[config.mk]
export PLATFORM = asap7
export DESIGN_NAME = sram_burst_controller
export DESIGN_NICKNAME = d
export VERILOG_FILES = /design/src/rtl/sram_ctrl_pkg.sv /design/src/rtl/sram_cycle_timer.sv /design/src/rtl/sram_burst_controller.sv
export SDC_FILE = /design/constraint.sdc
export NUM_CORES = 1
export LEC_CHECK = 0
export BUFFER_PORTS_ARGS = -buffer_cell BUFx2_ASAP7_75t_R
export CAP_MARGIN = 20
export CORE_ASPECT_RATIO = 0.7
export CORE_UTILIZATION = 57
export CORNER = TC
export CTS_CLUSTER_DIAMETER = 8
export CTS_CLUSTER_SIZE = 24
export DETAILED_ROUTE_END_ITERATION = 10
export PLACE_DENSITY = 0.87
export SETUP_SLACK_MARGIN = 20.0
export SLEW_MARGIN = 20
export SYNTH_ARGS = -nofsm -noshare
export SYNTH_HDL_FRONTEND = slang
export SYNTH_SLANG_ARGS = --single-unit
[constraint.sdc]
# times in ps, capacitances in fF
create_clock -name clk -period 490 [get_ports clk]
set_input_delay 0 -clock clk [delete_from_list [all_inputs] [get_ports clk]]
set_output_delay 0 -clock clk [all_outputs]
set_load 1 [all_outputs]
[src/rtl/sram_ctrl_pkg.sv]
// ---------------------------------------------------------------------------
// sram_ctrl_pkg
// Shared definitions for the asynchronous SRAM burst controller.
//   sram_state_t      controller FSM state encoding
//   CTRL_*            {ce_n, oe_n, we_n} pin encodings for each bus phase
//   clog2()           ceiling log2, used to size the beat counter
// ---------------------------------------------------------------------------
package sram_ctrl_pkg;

  typedef enum logic [2:0] {
    ST_IDLE,
    ST_RD_ACCESS,
    ST_WR_DATA,
    ST_WR_SETUP,
    ST_WR_PULSE,
    ST_WR_HOLD,
    ST_TURNAROUND
  } sram_state_t;

  // Control pin patterns, ordered {ce_n, oe_n, we_n}
  localparam logic [2:0] CTRL_IDLE        = 3'b111;
  localparam logic [2:0] CTRL_READ        = 3'b001;
  localparam logic [2:0] CTRL_WRITE_SETUP = 3'b011;
  localparam logic [2:0] CTRL_WRITE_PULSE = 3'b010;

  // Ceiling log2; clog2(16) = 4, clog2(17) = 5
  function automatic int clog2(input int value);
    int result;
    int v;
    result = 0;
    v = value - 1;
    while (v > 0) begin
      result = result + 1;
      v = v >> 1;
    end
    return result;
  endfunction

endpackage

[src/rtl/sram_cycle_timer.sv]
// ---------------------------------------------------------------------------
// sram_cycle_timer
// Shared down-counter that times every bus phase of the SRAM controller.
// Loading N-1 on entry to a phase makes done_o rise after N cycles in it.
//   clk         clock
//   rst         synchronous active-high reset
//   load_i      load load_val_i this cycle (takes priority over counting)
//   load_val_i  cycles-minus-one for the phase being entered
//   done_o      counter has reached zero
// ---------------------------------------------------------------------------
module sram_cycle_timer (
  input  logic       clk,
  input  logic       rst,
  input  logic       load_i,
  input  logic [7:0] load_val_i,
  output logic       done_o
);

  logic [7:0] count_q;
  logic [7:0] count_d;

  // Load wins over counting so a phase can restart on the same edge it ends;
  // the counter parks at zero once expired.
  always_comb begin
    count_d = count_q;
    if (load_i) begin
      count_d = load_val_i;
    end else if (count_q != 8'd0) begin
      count_d = count_q - 8'd1;
    end
  end

  // Counter register
  always_ff @(posedge clk) begin
    if (rst) begin
      count_q <= 8'd0;
    end else begin
      count_q <= count_d;
    end
  end

  assign done_o = (count_q == 8'd0);

endmodule

[src/rtl/sram_burst_controller.sv]
// ---------------------------------------------------------------------------
// sram_burst_controller
// Burst controller for an asynchronous single-port SRAM.
//   clk, rst                  clock, synchronous active-high reset
//   req_*                     command channel (valid/ready, we, addr, len-1)
//   wdata_*                   write beat channel with byte enables
//   rdata_valid, rdata        one-cycle read strobe and data
//   wr_done                   pulse after the last write beat of a command
//   busy                      controller not idle
//   sram_addr, sram_dq_o/oe/i address and split tristate data bus
//   sram_ce_n/oe_n/we_n/be_n  active-low SRAM controls
// All outputs are registered: output values are decoded from the next state
// and captured on the same edge as the state register.
// ---------------------------------------------------------------------------
module sram_burst_controller
  import sram_ctrl_pkg::*;
#(
  parameter int ADDR_W     = 18,
  parameter int DATA_W     = 16,
  parameter int RD_WAIT    = 11,
  parameter int WR_SETUP   = 1,
  parameter int WR_PULSE   = 5,
  parameter int TURNAROUND = 1,
  parameter int MAX_BURST  = 16,
  localparam int BE_W      = DATA_W / 8,
  localparam int LEN_W     = (MAX_BURST > 1) ? clog2(MAX_BURST) : 1
) (
  input  logic              clk,
  input  logic              rst,
  input  logic              req_valid,
  output logic              req_ready,
  input  logic              req_we,
  input  logic [ADDR_W-1:0] req_addr,
  input  logic [LEN_W-1:0]  req_len,
  input  logic              wdata_valid,
  output logic              wdata_ready,
  input  logic [DATA_W-1:0] wdata,
  input  logic [BE_W-1:0]   wdata_be,
  output logic              rdata_valid,
  output logic [DATA_W-1:0] rdata,
  output logic              wr_done,
  output logic              busy,
  output logic [ADDR_W-1:0] sram_addr,
  output logic [DATA_W-1:0] sram_dq_o,
  output logic              sram_dq_oe,
  input  logic [DATA_W-1:0] sram_dq_i,
  output logic              sram_ce_n,
  output logic              sram_oe_n,
  output logic              sram_we_n,
  output logic [BE_W-1:0]   sram_be_n
);

  // Timer reload values are cycles-minus-one
  localparam logic [7:0] RD_LOAD    = 8'(RD_WAIT - 1);
  localparam logic [7:0] SETUP_LOAD = 8'(WR_SETUP - 1);
  localparam logic [7:0] PULSE_LOAD = 8'(WR_PULSE - 1);
  localparam logic [7:0] TA_LOAD    = 8'(TURNAROUND - 1);

  sram_state_t       state_q, state_d;
  logic [ADDR_W-1:0] addr_q, addr_d;
  logic [LEN_W-1:0]  len_q, len_d;
  logic [DATA_W-1:0] wdat_q, wdat_d;
  logic [BE_W-1:0]   wbe_q, wbe_d;
  logic [DATA_W-1:0] rdata_q, rdata_d;
  logic              rdata_valid_q, rdata_valid_d;
  logic              wr_done_q, wr_done_d;
  logic              req_ready_q, req_ready_d;
  logic              wdata_ready_q, wdata_ready_d;
  logic              busy_q, busy_d;
  logic [2:0]        ctrl_q, ctrl_d;
  logic              dq_oe_q, dq_oe_d;
  logic [BE_W-1:0]   be_n_q, be_n_d;

  logic              timer_load;
  logic [7:0]        timer_val;
  logic              timer_done;

  sram_cycle_timer u_timer (
    .clk        (clk),
    .rst        (rst),
    .load_i     (timer_load),
    .load_val_i (timer_val),
    .done_o     (timer_done)
  );

  // Next-state logic. len_q holds beats remaining minus one, so zero marks
  // the final beat. Address increments wrap naturally at 2^ADDR_W.
  always_comb begin
    state_d       = state_q;
    addr_d        = addr_q;
    len_d         = len_q;
    wdat_d        = wdat_q;
    wbe_d         = wbe_q;
    rdata_d       = rdata_q;
    rdata_valid_d = 1'b0;
    wr_done_d     = 1'b0;
    timer_load    = 1'b0;
    timer_val     = 8'd0;
    case (state_q)
      ST_IDLE: begin
        if (req_valid && req_ready_q) begin
          addr_d = req_addr;
          len_d  = req_len;
          if (req_we) begin
            state_d = ST_WR_DATA;
          end else begin
            state_d    = ST_RD_ACCESS;
            timer_load = 1'b1;
            timer_val  = RD_LOAD;
          end
        end
      end
      ST_RD_ACCESS: begin
        if (timer_done) begin
          rdata_d       = sram_dq_i;
          rdata_valid_d = 1'b1;
          timer_load    = 1'b1;
          if (len_q != '0) begin
            len_d     = len_q - LEN_W'(1);
            addr_d    = addr_q + ADDR_W'(1);
            timer_val = RD_LOAD;
          end else begin
            state_d   = ST_TURNAROUND;
            timer_val = TA_LOAD;
          end
        end
      end
      ST_WR_DATA: begin
        if (wdata_valid && wdata_ready_q) begin
          wdat_d     = wdata;
          wbe_d      = wdata_be;
          state_d    = ST_WR_SETUP;
          timer_load = 1'b1;
          timer_val  = SETUP_LOAD;
        end
      end
      ST_WR_SETUP: begin
        if (timer_done) begin
          state_d    = ST_WR_PULSE;
          timer_load = 1'b1;
          timer_val  = PULSE_LOAD;
        end
      end
      ST_WR_PULSE: begin
        if (timer_done) begin
          state_d = ST_WR_HOLD;
        end
      end
      ST_WR_HOLD: begin
        // Address only moves after we_n has already risen here
        if (len_q != '0) begin
          len_d   = len_q - LEN_W'(1);
          addr_d  = addr_q + ADDR_W'(1);
          state_d = ST_WR_DATA;
        end else begin
          wr_done_d  = 1'b1;
          state_d    = ST_TURNAROUND;
          timer_load = 1'b1;
          timer_val  = TA_LOAD;
        end
      end
      ST_TURNAROUND: begin
        if (timer_done) begin
          state_d = ST_IDLE;
        end
      end
      default: begin
        state_d = ST_IDLE;
      end
    endcase
  end

  // Output decode from the next state so the registered pins line up with
  // the state they belong to. The bus is only driven in the three write
  // phases, and oe_n is only low in RD_ACCESS, so they can never overlap.
  always_comb begin
    req_ready_d   = 1'b0;
    wdata_ready_d = 1'b0;
    busy_d        = (state_d != ST_IDLE);
    ctrl_d        = CTRL_IDLE;
    dq_oe_d       = 1'b0;
    be_n_d        = '1;
    case (state_d)
      ST_IDLE: begin
        req_ready_d = 1'b1;
      end
      ST_RD_ACCESS: begin
        ctrl_d = CTRL_READ;
        be_n_d = '0;
      end
      ST_WR_DATA: begin
        wdata_ready_d = 1'b1;
      end
      ST_WR_SETUP, ST_WR_HOLD: begin
        ctrl_d  = CTRL_WRITE_SETUP;
        dq_oe_d = 1'b1;
        be_n_d  = ~wbe_d;
      end
      ST_WR_PULSE: begin
        ctrl_d  = CTRL_WRITE_PULSE;
        dq_oe_d = 1'b1;
        be_n_d  = ~wbe_d;
      end
      default: begin
        ctrl_d = CTRL_IDLE;
      end
    endcase
  end

  // State and output registers. Reset abandons any burst on the edge it is
  // seen and parks the pins idle; req_ready comes up on the first edge after.
  always_ff @(posedge clk) begin
    if (rst) begin
      state_q       <= ST_IDLE;
      addr_q        <= '0;
      len_q         <= '0;
      wdat_q        <= '0;
      wbe_q         <= '0;
      rdata_q       <= '0;
      rdata_valid_q <= 1'b0;
      wr_done_q     <= 1'b0;
      req_ready_q   <= 1'b0;
      wdata_ready_q <= 1'b0;
      busy_q        <= 1'b0;
      ctrl_q        <= CTRL_IDLE;
      dq_oe_q       <= 1'b0;
      be_n_q        <= '1;
    end else begin
      state_q       <= state_d;
      addr_q        <= addr_d;
      len_q         <= len_d;
      wdat_q        <= wdat_d;
      wbe_q         <= wbe_d;
      rdata_q       <= rdata_d;
      rdata_valid_q <= rdata_valid_d;
      wr_done_q     <= wr_done_d;
      req_ready_q   <= req_ready_d;
      wdata_ready_q <= wdata_ready_d;
      busy_q        <= busy_d;
      ctrl_q        <= ctrl_d;
      dq_oe_q       <= dq_oe_d;
      be_n_q        <= be_n_d;
    end
  end

  assign req_ready   = req_ready_q;
  assign wdata_ready = wdata_ready_q;
  assign rdata_valid = rdata_valid_q;
  assign rdata       = rdata_q;
  assign wr_done     = wr_done_q;
  assign busy        = busy_q;
  assign sram_addr   = addr_q;
  assign sram_dq_o   = wdat_q;
  assign sram_dq_oe  = dq_oe_q;
  assign sram_be_n   = be_n_q;
  assign {sram_ce_n, sram_oe_n, sram_we_n} = ctrl_q;

endmodule
**Word level (Yosys, flattened, before mapping)**

Cells that the tools add are included.

- Bits in registers: 78
- RAM bits: 0
- ROM bits: 0
- Output and inout port bits: 61
- Bits of input ports: 61
- Memories: 0
- Bits in latches: 0
- Logic and storage cells: 91

- Add/subtract/negate cells: 3
- Equal/unequal tests: 13
- Div/mod/pow operators: 0
- Bitwise logic cells: 3
- Reduce and logical (&&, ||, !) cells: 18
- Shift-type cells: 0
- Order comparisons: 0
- Multiplexer cells: 39
- $mul: 0

Operator list:

| cell | count |
|---|---|
| $mux 18 | 3 |
| $pmux 18 s3 | 1 |
| $mux 4 | 7 |
| $mux 3 | 9 |
| $pmux 4 s3 | 2 |
| $pmux 3 s7 | 1 |
| $add 18x1->18 const B | 1 |
| $mux 8 | 2 |
| $eq 3x3->1 const B | 5 |
| $eq 3x2->1 const B | 4 |
| $pmux 3 s3 | 1 |
| $logic_not 8->1 | 1 |
| $mux 1 | 8 |
| $reduce_bool 8->1 | 1 |
| $reduce_or 2->1 | 4 |
| $sub 8x1->8 const B | 1 |
| $eq 3x1->1 const B | 2 |
| $logic_not 3->1 | 2 |
| $mux 2 | 3 |
| $reduce_bool 3->1 | 2 |
| $ne 2x2->1 const B | 2 |
| $pmux 1 s4 | 1 |
| $pmux 2 s2 | 1 |
| $reduce_and 2->1 | 2 |
| 8 further kinds | 10 |

**Logic depth before layout (Yosys ltp)**

- Depth after elaboration: 7
- Mapped depth: 9
- Gate-level depth less buffers: 6

**Modules after synthesis**

Synthesis repeated with hierarchy kept, for this count alone.

- Cells, all modules: 481
- Area, all modules: 58.874 um^2

By module, submodules not included:

| module | area each (um^2) | instances | cells each | seq. area each (um^2) |
|---|---|---|---|---|
| sram_burst_controller | 51.890 | 1 | 430 | 20.412 |
| sram_cycle_timer | 6.984 | 1 | 51 | 2.333 |

**Worst setup path before layout**

OpenSTA, ideal clock, no wires.

- Path type: register to register
- From: reg addr_q[1], in the netlist sram_addr[1]
- To: reg addr_q[17], in the netlist sram_addr[17]
- Slack: 171.1 ps
- Setup time: 20.5 ps
- Arrival: 298.4 ps
- Data required time: 469.5 ps
- Clock period less this slack: 318.9 ps
- Path buffers: 0
- Cell stages (with the launch flop): 7
- Cells stage by stage: DFFHQNx1 > OR5x1 > OR4x1 > OR5x1 > OA211x2 > INVx2 > AND4x2

- Longest elaborated chain between the ends: 4

RTL lines:

| item | line | source |
|---|---|---|
| start: declaration | sram_burst_controller.sv:60 | `logic [ADDR_W-1:0] addr_q, addr_d;` |
| start signal: assignment | sram_burst_controller.sv:230 | `addr_q <= addr_d;` |
| $add 18x1->18 * | sram_burst_controller.sv:120, sram_burst_controller.sv:153 |  |
| $mux 18 * | sram_burst_controller.sv:118, sram_burst_controller.sv:151 |  |
| $mux 18 | sram_burst_controller.sv:114 | `if (timer_done) begin` |
| $pmux 18 s3 * | sram_burst_controller.sv:99 | `case (state_q)` |

Mark *: on every way between the ends. The rest lies on a longest branch, timed or not. The select of a mux whose other input is x is not followed.
A chain may end at the register's enable or synchronous reset.

**Worst setup path after layout**

- From: reg state_q[0]
- To: reg len_q[2]

- Longest elaborated chain between the ends: 3
- Elaborated cells between the ends (all ways): 8
- Those cells by class: eq/ne: 4; mux: 1; reduce/logical: 3

RTL lines:

| item | line | source |
|---|---|---|
| start: declaration | sram_burst_controller.sv:59 | `sram_state_t state_q, state_d;` |
| start signal: assignment | sram_burst_controller.sv:229 | `state_q <= state_d;` |
| $eq 3x1->1, or another cell as far along | sram_burst_controller.sv:99 |  |
| $ne 2x2->1 (no source line) or $reduce_bool 3->1 (tied branches) | -- |  |
| $reduce_and 3->1 (no source line) | -- |  |
| end signal: assignment | sram_burst_controller.sv:231 | `len_q <= len_d;` |
| end: declaration | sram_burst_controller.sv:61 | `logic [LEN_W-1:0] len_q, len_d;` |

Several ways; a longest one is shown, not always the timed one.

==> results.ini <==
[routing]
antenna_left=0
drc_errors=0
first_pass_iters=4
num_vias=5115
drt-initial-drc-count=101
viasPerCell=6.721
finalWirelength_microns=1384
wl_per_cell_microns=1.819

[place]
hpwlAfterDp_microns=863.1
gp_congestion=0.5513
numPortBuffers=121

[synth]
yosysWarnings=1
ys_ff_latch=78
yosysTopAreaCellShare_pct=41.32
synthTopCellsByArea=DFFHQNx1 41%, OA211x2 9.3%, AO21x1 6.4%
synth_nets=507
synth_area_per_cell_sq_um=0.1234
netlist_area_sq_um=55.04
seq_area_frac_synth_pct=41.32
ys_types=34
syn_inst=446
yosysTopAreaCell=DFFHQNx1

[setup_path]
regToRegSetupSlack_ps=102
worstSetupEndpointType=flip-flop
worst_ep_arrival_time_ps=449
required_ps=551
path_common_cell=AOI22x1
cp_cell_sequence=INVx2 > OR4x1 > BUFx3 > AOI22x1 > AND2x2 > AOI22x1 > OA211x2 > BUFx2
path_class=flip-flop to flip-flop
cp_max_fo=17
regToRegEndpoint=len_q[2]$_SDFFE_PP0P_
path_depth=8
cp-startpoint=state_q[0]$_SDFF_PP0_
timing.critical_path.to=len_q[2]$_SDFFE_PP0P_
cp_slowest_stage_delay_ps=86
critical_path_buf_inv_count=3
crit_slowest_cell=DFFHQNx1
setup.worst_path.start_class=flip-flop
crit_family=compound AO/OA/AOI/OAI gates
r2r-start=state_q[0]$_SDFF_PP0_
r2r_cells=8

[sta]
finalClockSkew_ps=3.971
finalHoldWorstSlack_ps=1.500
fin_crit_ps=388.2
tns_ps=0
setup_viol=0
drv_slew=0
rsz0062_at_grt=false
period_share_pct=79.23
tightestPinTransition_ps=170.5
max_freq_mhz=2576
slew_headroom_pct=46.72
hold_viol_final=0

[floorplan]
ios=122
die_area_sq_um=140.5
initial_core_util_pct=57.99
die_h_microns=10.22
fp-row-count=30
core_region_area_sq_um=94.92
die_x_microns=13.74

[grt]
use_m3_pct=23.51
grt_use_m2_pct=25.44
grt_overflow=0
grt_usage_pct=11.94
grt_pass1_vias=4737
grt_pass1_wl_microns=2148
top_usage_layer=M2
grt_util_m4_pct=4.845
grt_max_degree=40

[power_and_ir_drop]
cellPowerDensity_nw_per_um2=9898
ir_drop_v=0.003541
p_leak_nw=76.58
p_total_uw=759.2

[finish]
regArea_sq_um=22.74
area.growth.synth_to_final_pct=39.37
diodes=0
layout_commonest_cell=BUFx2
drive_above_1_share_pct=55.35
nets=757
multi_input_area_sq_um=26.68
nFillCells=419
layout_common_cells=261 x BUFx2, 79 x INVx1, 78 x DFFHQNx1

[clock_tree]
cts.path.max_buffers=2
cts_buffers=9
cts.sinks=78
clock-root-buffer=BUFx4
htree_levels=3
cts_tree=built
path_clk_slew_ps=25
clock_latency_ps=64

[min_path]
holdPathStages=6
worst_hold_path_type=input port to flip-flop

[run]
maxCapViolations=0

[run_status]
run_status=completed

## stage by stage
step,area (sq um),instances,worst slack [ps],utilization [%]
2_1_floorplan,55.04,446,171.1,-
3_3_place_gp,63.92,604,132.7,67.34
3_5_place_dp,63.92,604,119.6,67.34
4_1_cts,75.47,746,109.5,79.51
5_1_grt,76.71,761,93.30,80.81
6_report,76.71,761,101.8,80.81
## state kept, by name (all words and copies together), names as in the netlist, 2 cells and up
name,cells
state_q,3
len_q,4
sram_addr,18
wbe_q,2
sram_dq_o,16
rdata,16
ctrl_q,3
sram_be_n,2
u_timer.count_q,8
## tightest hold or removal path, delay by kind of cell
family / cells / cell delay, ps
and+or+nand+nor: 2 / 27
buffers and inverters: 3 / 40
AOI/OAI and AO/OA: 1 / 13
## worst min-delay path by stage
stage / from / slack, ps / endpoint
finish: wdata_be[1] / 1 / wbe_q[1]$_SDFF_PP0_
global route: wdata_be[1] / 1 / wbe_q[1]$_SDFF_PP0_
CTS: wdata_be[1] / -18 / wbe_q[1]$_SDFF_PP0_
detailed placement: sram_dq_i[11] / 36 / rdata[11]$_SDFFE_PP0P_
global placement: rst / 36 / sram_dq_oe$_SDFF_PP0_
floorplan: rst / 12 / wbe_q[0]$_SDFF_PP0_
## final cells by class
class                   count  share of cell area (%)
inverters                  81                   4.657
well taps                  60                   2.281
clock inverters             2                  0.2281
flip-flops and latches     78                   29.65
multi-input cells         260                   34.78
clock buffers              14                   2.851
repair buffers            266                   25.55
## Yosys cell counts
master and n:
AOI21x1 4, AO22x1 7, OAI21x1 6, OA211x2 44
NAND3x1 1, AOI211x1 1, AOI22x1 3, AO21x1 40
DFFHQNx1 78, NAND2x1 32, OA22x2 1, AO32x1 6
XOR2x2 2, BUFx2 22, AND4x2 2, XNOR2x2 2
OA221x2 1, INVx2 2, OR5x1 4, OA21x2 22
AO221x1 3, BUFx3 5, AND5x1 1, AND4x1 2
NOR3x1 1, OR2x4 2, OAI22x1 2, NOR2x1 11
AND2x2 20, OR3x1 12, INVx1 79, AND3x1 15
OR4x1 5, OR2x2 8
## power by group
group          internal, mW  switching [mW]
clock                0.0897          0.0665
combinational         0.162           0.156
sequential            0.253          0.0317
total                 0.505           0.254
## cell families after synthesis
kind of cell	after synthesis	synth area share, %
buf+inv	108	10.20
flops	78	41.32
simple gates	116	19.36
compound gates	140	27.95
xor+xnor	4	1.166
## routing by layer
| metal | vias to the layer above | routed length [microns] |
|---|---|---|
| M1 | 2013 | - |
| M4 | 91 | 186 |
| M5 | 0 | 79 |
| M2 | 2575 | 464 |
| M7 | - | 0 |
| M6 | 0 | 0 |
| M3 | 436 | 652 |
## what timing repair did
action,in CTS,in global routing
setup buffers,0,0
hold buffers,126,13
hold endpoints to repair,63,12
gates resized for setup,0,0
Note: power is estimated with default switching activity, not from simulation.
